This run uses the IHP SG13G2 PDK with a modified .lib file. The gates' delay, capacitance and power values were changed, so the results differ from those of the original IHP SG13G2. The other PDK files (.lef, .gds, wire RC) are unchanged.

<file path="src/rtl/ysyx_23060184_mem_arbiter.sv">
// Shares one memory port between the IFU (read-only) and the LSU. It grants round-robin and
// allows one outstanding transaction; a watchdog ends any transaction the memory never answers.
module ysyx_23060184_mem_arbiter #(
  parameter int ADDR_WIDTH = 32,
  parameter int DATA_WIDTH = 32,
  parameter int TIMEOUT    = 255
) (
  input  logic                      clk,
  input  logic                      rst,
  input  logic                      ifu_req_valid,
  output logic                      ifu_req_ready,
  input  logic [ADDR_WIDTH-1:0]     ifu_addr,
  output logic                      ifu_resp_valid,
  output logic [DATA_WIDTH-1:0]     ifu_rdata,
  output logic                      ifu_resp_err,
  input  logic                      lsu_req_valid,
  output logic                      lsu_req_ready,
  input  logic [ADDR_WIDTH-1:0]     lsu_addr,
  input  logic                      lsu_wen,
  input  logic [DATA_WIDTH-1:0]     lsu_wdata,
  input  logic [DATA_WIDTH/8-1:0]   lsu_wmask,
  output logic                      lsu_resp_valid,
  output logic [DATA_WIDTH-1:0]     lsu_rdata,
  output logic                      lsu_resp_err,
  output logic                      mem_req_valid,
  input  logic                      mem_req_ready,
  output logic [ADDR_WIDTH-1:0]     mem_addr,
  output logic                      mem_wen,
  output logic [DATA_WIDTH-1:0]     mem_wdata,
  output logic [DATA_WIDTH/8-1:0]   mem_wmask,
  input  logic                      mem_resp_valid,
  input  logic [DATA_WIDTH-1:0]     mem_rdata,
  input  logic                      mem_resp_err
);
  localparam int TW = (TIMEOUT > 1) ? $clog2(TIMEOUT) : 1;
  localparam logic [TW-1:0] T_LAST = TW'((TIMEOUT > 0) ? TIMEOUT - 1 : 0);
  localparam bit WD_EN = (TIMEOUT != 0);

  localparam logic [1:0] IDLE = 2'd0;
  localparam logic [1:0] REQ  = 2'd1;
  localparam logic [1:0] RESP = 2'd2;
  localparam logic OWN_IFU = 1'b0;
  localparam logic OWN_LSU = 1'b1;

  logic [1:0]              state_reg;
  logic                    owner_reg;
  logic                    last_grant_reg;
  logic [TW-1:0]           timer_reg;
  logic [ADDR_WIDTH-1:0]   addr_reg;
  logic                    wen_reg;
  logic [DATA_WIDTH-1:0]   wdata_reg;
  logic [DATA_WIDTH/8-1:0] wmask_reg;

  logic                  any_req;
  logic                  pick_lsu;
  logic                  grant;
  logic                  busy;
  logic                  mem_done;
  logic                  timed_out;
  logic                  resp_fire;
  logic [DATA_WIDTH-1:0] resp_data;
  logic                  resp_err;

  // On contention the requester that was not served last wins.
  assign any_req  = ifu_req_valid | lsu_req_valid;
  assign pick_lsu = lsu_req_valid & (~ifu_req_valid | (last_grant_reg == OWN_IFU));
  assign grant    = (state_reg == IDLE) & any_req & ~rst;

  assign ifu_req_ready = grant & ~pick_lsu;
  assign lsu_req_ready = grant & pick_lsu;

  assign busy      = (state_reg == REQ) | (state_reg == RESP);
  assign mem_done  = (state_reg == RESP) & mem_resp_valid;
  // A genuine response arriving on the deadline cycle takes priority over the timeout.
  assign timed_out = WD_EN & busy & (timer_reg == T_LAST) & ~mem_done;
  assign resp_fire = mem_done | timed_out;
  assign resp_data = mem_done ? mem_rdata : '0;
  assign resp_err  = mem_done ? mem_resp_err : timed_out;

  assign ifu_resp_valid = resp_fire & (owner_reg == OWN_IFU);
  assign ifu_rdata      = ifu_resp_valid ? resp_data : '0;
  assign ifu_resp_err   = ifu_resp_valid & resp_err;
  assign lsu_resp_valid = resp_fire & (owner_reg == OWN_LSU);
  assign lsu_rdata      = lsu_resp_valid ? resp_data : '0;
  assign lsu_resp_err   = lsu_resp_valid & resp_err;

  assign mem_req_valid = (state_reg == REQ);
  assign mem_addr      = addr_reg;
  assign mem_wen       = wen_reg;
  assign mem_wdata     = wdata_reg;
  assign mem_wmask     = wmask_reg;

  always_ff @(posedge clk or posedge rst) begin
    if (rst) begin
      state_reg      <= IDLE;
      owner_reg      <= OWN_IFU;
      last_grant_reg <= OWN_LSU;
      timer_reg      <= '0;
      addr_reg       <= '0;
      wen_reg        <= 1'b0;
      wdata_reg      <= '0;
      wmask_reg      <= '0;
    end else begin
      case (state_reg)
        IDLE: begin
          if (any_req) begin
            state_reg <= REQ;
            owner_reg <= pick_lsu;
            timer_reg <= '0;
            addr_reg  <= pick_lsu ? lsu_addr : ifu_addr;
            wen_reg   <= pick_lsu & lsu_wen;
            wdata_reg <= pick_lsu ? lsu_wdata : '0;
            wmask_reg <= pick_lsu ? lsu_wmask : '0;
          end
        end
        REQ: begin
          timer_reg <= timer_reg + TW'(1);
          if (timed_out) begin
            state_reg      <= IDLE;
            last_grant_reg <= owner_reg;
          end else if (mem_req_ready) begin
            state_reg <= RESP;
          end
        end
        RESP: begin
          timer_reg <= timer_reg + TW'(1);
          if (resp_fire) begin
            state_reg      <= IDLE;
            last_grant_reg <= owner_reg;
          end
        end
        default: state_reg <= IDLE;
      endcase
    end
  end
endmodule

</file>
<file path="config.mk">
export PLATFORM = ihp-sg13g2
export DESIGN_NAME = ysyx_23060184_mem_arbiter
export DESIGN_NICKNAME = d
export VERILOG_FILES = /design/src/rtl/ysyx_23060184_mem_arbiter.sv
export SDC_FILE = /design/constraint.sdc
export NUM_CORES = 1
export LEC_CHECK = 0
export BUFFER_PORTS_ARGS = -buffer_cell sg13g2_buf_1
export CORE_AREA = 20 20 152 155
export DETAILED_ROUTE_END_ITERATION = 6
export DIE_AREA = 0 0 172 175
export GPL_TIMING_DRIVEN = 0
export LIB_FILES = /design/modified/sg13g2_stdcell_typ_1p20V_25C.lib
export PLACE_DENSITY = 0.8
export SLEW_MARGIN = 20
export SYNTH_ARGS = -nofsm -noshare
export SYNTH_HDL_FRONTEND = slang
export SYNTH_SLANG_ARGS = --single-unit
</file>
<file path="constraint.sdc">
create_clock -name clk -period 3 [get_ports clk]
set_input_delay 0.6 -clock clk [delete_from_list [all_inputs] [get_ports clk]]
set_output_delay 0.6 -clock clk [all_outputs]
set_load 0.05 [all_outputs]
</file>
<file path="ihp-sg13g2_excerpts/config.mk">
# Excerpt of ihp-sg13g2/config.mk
# The design's config.mk overrides what is set with ?=.
export DONT_USE_CELLS += \
sg13g2_lgcp_1 \
sg13g2_sighold \
sg13g2_slgcp_1 \
sg13g2_dfrbp_2
export IO_PLACER_V ?= Metal2
export IO_PLACER_H ?= Metal3
export MIN_ROUTING_LAYER    ?= Metal2
export MAX_ROUTING_LAYER    ?= Metal5
</file>
<file path="ihp-sg13g2_excerpts/tech.lef">
# Excerpt of ihp-sg13g2/lef/sg13g2_tech.lef
LAYER Metal2
  TYPE ROUTING ;
  DIRECTION VERTICAL ;
  PITCH 0.48 ;
  WIDTH 0.20 ;
END Metal2
LAYER Metal3
  TYPE ROUTING ;
  DIRECTION HORIZONTAL ;
  PITCH 0.42 ;
  WIDTH 0.20 ;
END Metal3
LAYER Metal4
  TYPE ROUTING ;
  DIRECTION VERTICAL ;
  PITCH 0.48 ;
  WIDTH 0.20 ;
END Metal4
LAYER Metal5
  TYPE ROUTING ;
  DIRECTION HORIZONTAL ;
  PITCH 0.42 ;
  WIDTH 0.20 ;
END Metal5
# Excerpt of ihp-sg13g2/lef/sg13g2_stdcell.lef
SITE CoreSite
  CLASS CORE ;
  SIZE 0.48 BY 3.78 ;
END CoreSite
</file>
<file path="ihp-sg13g2_excerpts/setRC.tcl">
# Excerpt of ihp-sg13g2/setRC.tcl
# kohm/um and pF/um, for estimates until the routed wires are extracted.
set_layer_rc -layer Metal2 -resistance 2.53519E-03 -capacitance 1.69121E-04
set_layer_rc -layer Metal3 -resistance 1.54329E-03 -capacitance 1.82832E-04
set_layer_rc -layer Metal4 -resistance 6.31424E-04 -capacitance 1.66454E-04
set_layer_rc -layer Metal5 -resistance 6.84051E-04 -capacitance 8.57431E-05
set_wire_rc -signal -resistance 2.07259E-03 -capacitance 1.73072E-04
set_wire_rc -clock -resistance 2.48603E-03 -capacitance 1.44812E-04
</file>
<file path="ihp-sg13g2_excerpts/modified/cells.lib">
/* modified .lib: these are not the original PDK's values */
/* An excerpt, not the whole library; the values are the modified ones that the flow read. It holds,
   for a selection of cell families, the type with the most total area after synthesis. It also
   covers part of the worst setup path after synthesis. Delay tables are given for some arcs of that
   path, cut to the rows and columns near its slews and loads. Further tables are examples, with
   their first few index points only. Other cells, attributes and tables are omitted. */
/* /design/modified/sg13g2_stdcell_typ_1p20V_25C.lib (modified) */
library (sg13g2_stdcell_typ_1p20V_25C) {
  delay_model : table_lookup;
  capacitive_load_unit (1,pf);
  leakage_power_unit : "1pW";
  time_unit : "1ns";
  voltage_unit : "1V";
  input_threshold_pct_fall : 50;
  input_threshold_pct_rise : 50;
  nom_voltage : 1.2;
  output_threshold_pct_fall : 50;
  output_threshold_pct_rise : 50;
  slew_lower_threshold_pct_fall : 20;
  slew_lower_threshold_pct_rise : 20;
  slew_upper_threshold_pct_fall : 80;
  slew_upper_threshold_pct_rise : 80;
  power_lut_template (POWER_7x7ds1) {
    variable_1 : input_transition_time;
    variable_2 : total_output_net_capacitance;
  }
  lu_table_template (TIMING_DELAY_7x7ds1) {
    variable_1 : input_net_transition;
    variable_2 : total_output_net_capacitance;
  }
  power_lut_template (passive_POWER_7x1ds1) {
    variable_1 : input_transition_time;
  }
  cell (sg13g2_a21oi_1) {
    area : 9.072;
    cell_leakage_power : 147.675;
    pin (Y) {
      direction : "output";
      function : "!((A1*A2)+B1)";
      max_capacitance : 0.3;
      timing () {
        related_pin : "A1";
        timing_sense : negative_unate;
        timing_type : combinational;
        cell_rise (TIMING_DELAY_7x7ds1) {
          index_1 ("0.0186, 0.0966");
          index_2 ("0.001, 0.0234, 0.039");
          values ( \
            "0.0464411, 0.176916, 0.266049", \
            "0.0719213, 0.20905, 0.298603" \
          );
        }
      }
    }
    pin (A1) {
      direction : "input";
      capacitance : 0.00286322;
    }
    pin (A2) {
      direction : "input";
      capacitance : 0.00289702;
    }
    pin (B1) {
      direction : "input";
      capacitance : 0.00273438;
    }
  }
  cell (sg13g2_and2_1) {
    area : 9.072;
    cell_leakage_power : 301.366;
    pin (X) {
      direction : "output";
      function : "(A*B)";
      max_capacitance : 0.3;
      internal_power () {
        related_pin : "B";
        rise_power (POWER_7x7ds1) {
          index_1 ("0.0186, 0.0966");
          index_2 ("0.001, 0.0234");
          values ( \
            "0.00810521, 0.00852266", \
            "0.00784949, 0.00822319" \
          );
        }
      }
    }
    pin (A) {
      direction : "input";
      capacitance : 0.00246628;
    }
    pin (B) {
      direction : "input";
      capacitance : 0.00246004;
    }
  }
  cell (sg13g2_and3_1) {
    area : 12.7008;
    pin (X) {
      direction : "output";
      function : "(A*B*C)";
      max_capacitance : 0.3;
      timing () {
        related_pin : "A";
        timing_sense : positive_unate;
        timing_type : combinational;
        cell_rise (TIMING_DELAY_7x7ds1) {
          index_1 ("1.263, 2.5074");
          index_2 ("0.039, 0.0648");
          values ( \
            "0.310472, 0.36153", \
            "0.39319, 0.445615" \
          );
        }
      }
    }
    pin (A) {
      direction : "input";
      capacitance : 0.00245965;
    }
    pin (B) {
      direction : "input";
      capacitance : 0.00243898;
    }
    pin (C) {
      direction : "input";
      capacitance : 0.00244681;
    }
  }
  cell (sg13g2_buf_4) {
    area : 14.5152;
    cell_leakage_power : 718.564;
    pin (X) {
      direction : "output";
      function : "A";
      max_capacitance : 1.2;
      timing () {
        related_pin : "A";
        timing_sense : positive_unate;
        timing_type : combinational;
        cell_rise (TIMING_DELAY_7x7ds1) {
          index_1 ("0.0186, 0.0966, 0.174");
          index_2 ("0.001, 0.0936");
          values ( \
            "0.0651937, 0.134754", \
            "0.103557, 0.174206", \
            "0.130703, 0.203627" \
          );
        }
      }
    }
    pin (A) {
      direction : "input";
      capacitance : 0.00477577;
    }
  }
  cell (sg13g2_dfrbpq_1) {
    area : 48.9888;
    cell_leakage_power : 980.191;
    pin (Q) {
      direction : "output";
      function : "IQ";
      max_capacitance : 0.3;
      timing () {
        related_pin : "CLK";
        timing_sense : non_unate;
        timing_type : rising_edge;
        cell_rise (TIMING_DELAY_7x7ds1) {
          index_1 ("0.0186, 0.0966, 0.174");
          index_2 ("0.001, 0.0234");
          values ( \
            "0.143807, 0.203832", \
            "0.178372, 0.238926", \
            "0.201988, 0.26243" \
          );
        }
      }
    }
    pin (CLK) {
      direction : "input";
      capacitance : 0.00307434;
      internal_power () {
        rise_power (passive_POWER_7x1ds1) {
          index_1 ("0.0186, 0.0966, 0.174");
          values ( \
            "0.0119305, 0.0115133, 0.0115419" \
          );
        }
      }
    }
    pin (D) {
      direction : "input";
      capacitance : 0.00157578;
    }
    pin (RESET_B) {
      direction : "input";
      capacitance : 0.00564619;
    }
    ff (IQ,IQN) {
      clear : "RESET_B'";
      clocked_on : "CLK";
      next_state : "D";
    }
  }
  cell (sg13g2_inv_1) {
    area : 5.4432;
    cell_leakage_power : 103.955;
    pin (Y) {
      direction : "output";
      function : "!(A)";
      max_capacitance : 0.3;
      timing () {
        related_pin : "A";
        timing_sense : negative_unate;
        timing_type : combinational;
        cell_rise (TIMING_DELAY_7x7ds1) {
          index_1 ("0.0186, 0.0966");
          index_2 ("0.18, 0.3");
          values ( \
            "0.564809, 0.925946", \
            "0.614267, 0.97469" \
          );
        }
      }
    }
    pin (A) {
      direction : "input";
      capacitance : 0.0041578;
    }
  }
  cell (sg13g2_mux2_1) {
    area : 18.144;
    cell_leakage_power : 293.143;
    pin (X) {
      direction : "output";
      function : "(!S*A0)+(S*A1)";
      max_capacitance : 0.3;
      timing () {
        related_pin : "A0";
        timing_sense : positive_unate;
        timing_type : combinational;
        cell_rise (TIMING_DELAY_7x7ds1) {
          index_1 ("0.0186, 0.0966, 0.174");
          index_2 ("0.001, 0.0234");
          values ( \
            "0.0637652, 0.120764", \
            "0.0924288, 0.149696", \
            "0.111934, 0.169922" \
          );
        }
      }
      internal_power () {
        related_pin : "S";
        rise_power (POWER_7x7ds1) {
          index_1 ("0.0186, 0.0966");
          index_2 ("0.001, 0.0234, 0.039");
          values ( \
            "0.00971214, 0.0101194, 0.0101488", \
            "0.00961441, 0.010001, 0.0100635" \
          );
        }
      }
    }
    pin (A0) {
      direction : "input";
      capacitance : 0.00322544;
    }
    pin (A1) {
      direction : "input";
      capacitance : 0.00334615;
    }
    pin (S) {
      direction : "input";
      capacitance : 0.00585836;
    }
  }
  cell (sg13g2_nand2_1) {
    area : 7.2576;
    cell_leakage_power : 94.2449;
    pin (Y) {
      direction : "output";
      function : "!(A*B)";
      max_capacitance : 0.3;
      timing () {
        related_pin : "A";
        timing_sense : negative_unate;
        timing_type : combinational;
        cell_rise (TIMING_DELAY_7x7ds1) {
          index_1 ("0.0186, 0.0966");
          index_2 ("0.001, 0.0234");
          values ( \
            "0.0209006, 0.0799115", \
            "0.0402092, 0.119152" \
          );
        }
      }
    }
    pin (A) {
      direction : "input";
      capacitance : 0.00282821;
    }
    pin (B) {
      direction : "input";
      capacitance : 0.00291856;
    }
  }
  cell (sg13g2_nor2_1) {
    area : 7.2576;
    cell_leakage_power : 88.7281;
    pin (Y) {
      direction : "output";
      function : "!(A+B)";
      max_capacitance : 0.3;
      timing () {
        related_pin : "A";
        timing_sense : negative_unate;
        timing_type : combinational;
        cell_rise (TIMING_DELAY_7x7ds1) {
          index_1 ("0.0186, 0.0966");
          index_2 ("0.001, 0.0234, 0.039");
          values ( \
            "0.0234908, 0.0968335, 0.14711", \
            "0.0367419, 0.114262, 0.164708" \
          );
        }
      }
    }
    pin (A) {
      direction : "input";
      capacitance : 0.0040137;
    }
    pin (B) {
      direction : "input";
      capacitance : 0.00385316;
    }
  }
  cell (sg13g2_o21ai_1) {
    area : 9.072;
    cell_leakage_power : 233.018;
    pin (Y) {
      direction : "output";
      function : "!((A1+A2)*B1)";
      max_capacitance : 0.3;
      timing () {
        related_pin : "A1";
        timing_sense : negative_unate;
        timing_type : combinational;
        cell_rise (TIMING_DELAY_7x7ds1) {
          index_1 ("0.0186, 0.0966");
          index_2 ("0.001, 0.0234, 0.039");
          values ( \
            "0.0554784, 0.18561, 0.274717", \
            "0.0791391, 0.212507, 0.301848" \
          );
        }
      }
    }
    pin (A1) {
      direction : "input";
      capacitance : 0.00330412;
    }
    pin (A2) {
      direction : "input";
      capacitance : 0.00327379;
    }
    pin (B1) {
      direction : "input";
      capacitance : 0.00314544;
    }
  }
  cell (sg13g2_or3_2) {
    area : 14.5152;
    cell_leakage_power : 284.543;
    pin (X) {
      direction : "output";
      function : "(A+B+C)";
      max_capacitance : 0.6;
      timing () {
        related_pin : "A";
        timing_sense : positive_unate;
        timing_type : combinational;
        cell_rise (TIMING_DELAY_7x7ds1) {
          index_1 ("0.0186, 0.0966");
          index_2 ("0.001, 0.0468");
          values ( \
            "0.0417025, 0.0829506", \
            "0.0662172, 0.107861" \
          );
        }
      }
    }
    pin (A) {
      direction : "input";
      capacitance : 0.00359411;
    }
    pin (B) {
      direction : "input";
      capacitance : 0.00350494;
    }
    pin (C) {
      direction : "input";
      capacitance : 0.00333143;
    }
  }
  cell (sg13g2_xnor2_1) {
    area : 14.5152;
    cell_leakage_power : 290.203;
    pin (Y) {
      direction : "output";
      function : "!(A^B)";
      max_capacitance : 0.3;
      timing () {
        related_pin : "A";
        timing_sense : non_unate;
        timing_type : combinational;
        cell_rise (TIMING_DELAY_7x7ds1) {
          index_1 ("0.0186, 0.0966");
          index_2 ("0.001, 0.0234, 0.039");
          values ( \
            "0.0326377, 0.111849, 0.165808", \
            "0.0491627, 0.13115, 0.185327" \
          );
        }
      }
    }
    pin (A) {
      direction : "input";
      capacitance : 0.00680237;
    }
    pin (B) {
      direction : "input";
      capacitance : 0.00615686;
    }
  }
}
</file>
The following results are with the modified .lib, not the original.
Word-level counts from Yosys, hierarchy flattened
Cells that the tools add are included.
- register bits: 81
- bits in latches: 0
- RAM bits: 0
- bits in read-only memories: 0
- input bits: 140
- output and inout bits: 140
- word-level logic and storage cells: 64
- memories: 0
- add/sub/neg operators: 1
- $mul: 0
- divide/modulo/power cells: 0
- $lt $le $gt $ge: 0
- equality and inequality tests: 7
- shifts and indexed selects: 0
- mux-type cells: 17
- bitwise gates (word level): 23
- reductions and logical operators: 8
- operators with widths (cell ; count):
    $mux 32 ; 5
    $pmux 8 s2 ; 1
    $and 1x1->1 ; 13
    $add 8x1->8 const B ; 1
    $eq 8x8->1 const B ; 1
    $mux 2 ; 4
    $mux 8 ; 1
    $not 1->1 ; 6
    $pmux 2 s3 ; 1
    $reduce_and 3->1 ; 2
    $mux 4 ; 1
    $ne 2x2->1 const B ; 2
    $or 1x1->1 ; 4
    $reduce_and 2->1 ; 2
    $reduce_bool 2->1 ; 2
    $mux 1 ; 3
    $ne 3x1->1 const B ; 1
    $eq 2x1->1 const B ; 1
    $eq 2x2->1 const B ; 1
    $logic_not 2->1 ; 1
    $ne 2x1->1 const B ; 1
    $pmux 1 s2 ; 1
    $reduce_or 2->1 ; 1

Logic depth before layout (Yosys ltp)
- depth after elaboration: 7
- depth in mapped cells: 8
- mapped depth without buffers: 4

Worst setup path before layout
No wires, ideal clock.
- kind: input -> output
- start: in rst
- end: out ifu_req_ready
- arrival time: 2381 ps
- required time: 2400 ps
- setup slack: 19 ps
- stages on the path: 2
- buffers on the path: 0
- cell sequence: inv_1 -> and3_1
- word-level cells in the longest chain between the ends: 3
- ends and longest elaborated chain (item ; line ; RTL):
    start, declared ; 9 ; input logic rst,
    $not 1->1 ; 67 ; assign grant = (state_reg == IDLE) & any_req & ~rst;
    $and 1x1->1 ; 67 ;
    $and 1x1->1 ; 69 ; assign ifu_req_ready = grant & ~pick_lsu;
    end, declared ; 11 ; output logic ifu_req_ready,
No other way between the ends.

Final worst setup path
- start: in ifu_req_valid
- end: out ifu_req_ready
- word-level cells in the longest chain between the ends: 5
- elaborated cells on any way between the ends: 8
- classes of those cells: 8 x bitwise
- ends and longest elaborated chain (item ; line ; RTL):
    start, declared ; 10 ; input logic ifu_req_valid,
    $not 1->1 ; 66 ; assign pick_lsu = lsu_req_valid & (~ifu_req_valid | (last_grant_reg == OWN_IFU));
    $or 1x1->1 ; 66 ;
    $and 1x1->1 ; 66 ;
    $not 1->1 ; 69 ;
    $and 1x1->1 * ; 69 ;
Every way passes the cells marked *; elsewhere a longest branch is shown, timed or not.

Use of the excerpt's cells after synthesis
- instances and area (cell ; count ; total area (µm²)):
    dfrbpq_1 ; 81 ; 3968.1
    mux2_1 ; 66 ; 1197.5
    and2_1 ; 67 ; 607.8
    o21ai_1 ; 47 ; 426.4
    nand2_1 ; 44 ; 319.3
    inv_1 ; 44 ; 239.5
    buf_4 ; 11 ; 159.7
    a21oi_1 ; 9 ; 81.6
    nor2_1 ; 7 ; 50.8
    and3_1 ; 3 ; 38.1
    or3_2 ; 2 ; 29.0
    xnor2_1 ; 2 ; 29.0
    other types (17) ; 45 ; 464.4
    total ; 428 ; 7611.4

Slew, load and delay along the worst setup path after synthesis
No wires, ideal clock.
- kind: input -> output
- arrival at the input port: 0.6000 ns
- arc by arc (cell ; pins ; edge in and out ; input transition (ns) ; fanout ; load capacitance (pF) ; arc delay (ns)):
    inv_1 ; A->Y ; fall->rise ; 0.0000 ; 82 ; 0.4607 ; 1.3981
    and3_1 ; A->X ; rise->rise ; 2.0244 ; 1 ; 0.0500 ; 0.3832
- arrival time: 2.3813 ns
- required time: 2.4000 ns
- setup slack: 0.0187 ns

The following results are with the modified .lib, not the original.
==> flow_metrics.tcl <==
set metrics [dict create \
    crit_chain "buf_1 -> inv_1 -> o21ai_1 -> buf_2 -> buf_2 -> buf_1 -> and3_1 -> buf_1" \
    dpl.hpwl_um 18700 \
    cts_root_buf "buf_4" \
    first_iter_violations 228 \
    synth_warnings 1 \
    cts.clk_slew.worst_paths_ns 0.03 \
    yosysTopAreaCell "dfrbpq_1" \
    timing.fmax_mhz 455 \
    clock_latency_ns 0.33 \
    worst_pin_slew_ns 0.251 \
    grt_pass1_wl_um 31600 \
    viasPerCell 5.35 \
    min_path_type "flip-flop to flip-flop" \
    wl_um 21800 \
    tns_ns 0 \
    slew_headroom 0.900 \
    rows 35 \
    cts_buffer_depth 2 \
    hold_violations 0 \
    die_area_um2 30100 \
    nNetsFinal 904 \
    fin_crit_sh 0.732 \
    cts_buffers 17 \
    firstDrtPassIters 4 \
    nFillCells 943 \
    taps 0 \
    initial_core_util 0.437 \
    synth_ff_type "dfrbpq_1" \
    critPathKind "input pin to output port" \
    fin_crit_ns 2.20 \
    failed_checks "fanout limit" \
    dieHeight_um 175 \
    wire_per_inst_um 28.1 \
    outcome "finished, violations left" \
    die_x_um 172 \
    overflow 0 \
    diodes 0 \
    syn-num-nets 568 \
    dp.cells 742 \
    ir_drop_mv 8.84 \
    stdcell_count 777 \
    cp_top_family "buffers and inverters" \
    maxSlewViolCount 0 \
    h-tree-depth 4 \
    port_buffers 279 \
    cts_setup_buffers 0 \
    dp_slack_ns 0.767 \
    cp.arrival_ns 1.60 \
    seq_area_frac_synth 0.521 \
    p_leak_nw 743 \
    power_density_nw_per_um2 539 \
    hold_buffers 0 \
    drc 0 \
    grt_pass1_vias 4320 \
    fin_skew_ns 0.00215 \
    synthTopCellsByArea "dfrbpq_1 (52%), mux2_1 (16%), and2_1 (8.0%)" \
    cts-resized-gates 0 \
    crit_top_cell "buf_1" \
    ys_ff_latch 81 \
    grt_usage 0.0948 \
    place.gp.congestion 0.667 \
    antenna_found_initial 0 \
    io_pins 280 \
    mappedNetlistArea_um2 7610 \
    path_max_fanout 8 \
    area_growth_pct 37.2 \
    clock-sinks 81 \
    drive_gt1_frac 0.0772 \
    synth_cell_type_count 29 \
    ant_nets 0 \
    cp-end-kind "output port" \
    rsz0062_at_grt "false" \
    setup_violations 0 \
    vias 4154 \
    critPathBufInv 6 \
    slowest_delay_ns 0.21 \
    setup_ws_ns 0.804 \
    synth.top_cell.area_share 0.521 \
    core_um2 17400 \
    cts_tree "built" \
    grt_start_max_net_pins 17 \
    drv_cap 0 \
    crit_required_ns 2.40 \
    cp-start-kind "input pin" \
    drv_fanout 1 \
    netlist_instances 428 \
    avgSynthCellArea_um2 17.8 \
    critPathSlowestCell "buf_1" \
]
-- metrics by stage --
step	utilization	hold WS, ns	instance area, um2	power (mW)
final	0.600	0.257	10400	5.63
after detailed placement	0.568	0.249	9890	4.78
after global routing	0.600	0.270	10400	5.86
after global placement	0.554	0.245	9640	4.68
after CTS	0.599	0.258	10400	5.67
after floorplan	-	0.261	7610	4.14
-- cells in the mapped netlist, drive strengths merged (3+ instances only) --
library cell / number
nor4: 3
nor2: 7
buf: 28
a21oi: 9
nor3: 3
nand2: 44
nand3: 5
inv: 44
nor2b: 3
o21ai: 47
and2: 67
mux2: 66
dfrbpq: 81
and3: 3
nand2b: 4
-- cell type report --
cell class                 count  area [um2]  area share
sequential                    81        3970       0.380
clock buffer                  32         528      0.0506
inverter                      44         240      0.0229
timing repair buffer         317        2300       0.220
buffer                        28         323      0.0309
multi-input combinational    275        3080       0.295
-- cells by family (layout without fill, tap and decap cells) --
logic type	count (synthesis)	after routing	synth area share
simple gates	146	146	0.168
xor+xnor	3	3	0.00572
flops	81	81	0.521
mux	66	66	0.157
buf+inv	72	421	0.0739
compound gates	60	60	0.0734
-- cell usage in the layout, fill, tap and decap left out --
cell type / count
buf_1: 320
dfrbpq_1: 81
and2_1: 67
mux2_1: 66
o21ai_1: 47
inv_1: 44
nand2_1: 44
buf_2: 28
buf_8: 17
buf_4: 12
a21oi_1: 9
nor2_1: 7
nand3_1: 5
nand2b_1: 4
nor3_1: 3
nor2b_1: 3
and3_1: 3
or2_1: 2
xnor2_1: 2
nor4_1: 2
or3_2: 2
a21o_1: 2
xor2_1: 1
a221oi_1: 1
a22oi_1: 1
nand3b_1: 1
nand4_1: 1
nor4_2: 1
and4_1: 1
-- worst paths after layout --
path / start / endpoint / slack, ns / cells after the start
max: ifu_req_valid / ifu_req_ready / 0.80 / 8
max in group asynchronous: rst / mem_wdata[3] / 1.63 / 6
max reg2reg: state_reg[1] / mem_addr[4] / 1.54 / 9
min: mem_wdata[2] / mem_wdata[2] / 0.26 / 2
min reg2reg: mem_wdata[2] / mem_wdata[2] / 0.26 / 2
min in group asynchronous: rst / mem_wdata[31] / 0.78 / 4
-- power by group --
group          internal (mW)  switching, mW  total [mW]
Combinational          0.728           1.50        2.23
Clock                  0.558          0.328       0.887
Sequential              2.34          0.175        2.52
-- worst min-delay path, delay by kind of cell (launching register included) --
family / cells / cell delay [ns]
AO/OA/AOI/OAI: 1 / 0.03
flip-flops: 1 / 0.16
AND/OR/NAND/NOR: 1 / 0.03
-- routing by layer --
layer | routed length (um) | track usage | vias to the layer above
Metal5 | 0 | 0 | -
Metal4 | 798 | 0.00550 | 0
Metal3 | 9980 | 0.151 | 112
Metal2 | 11000 | 0.231 | 1883
Metal1 | - | - | 2159
No activity file was read; power rests on OpenSTA's default activity.
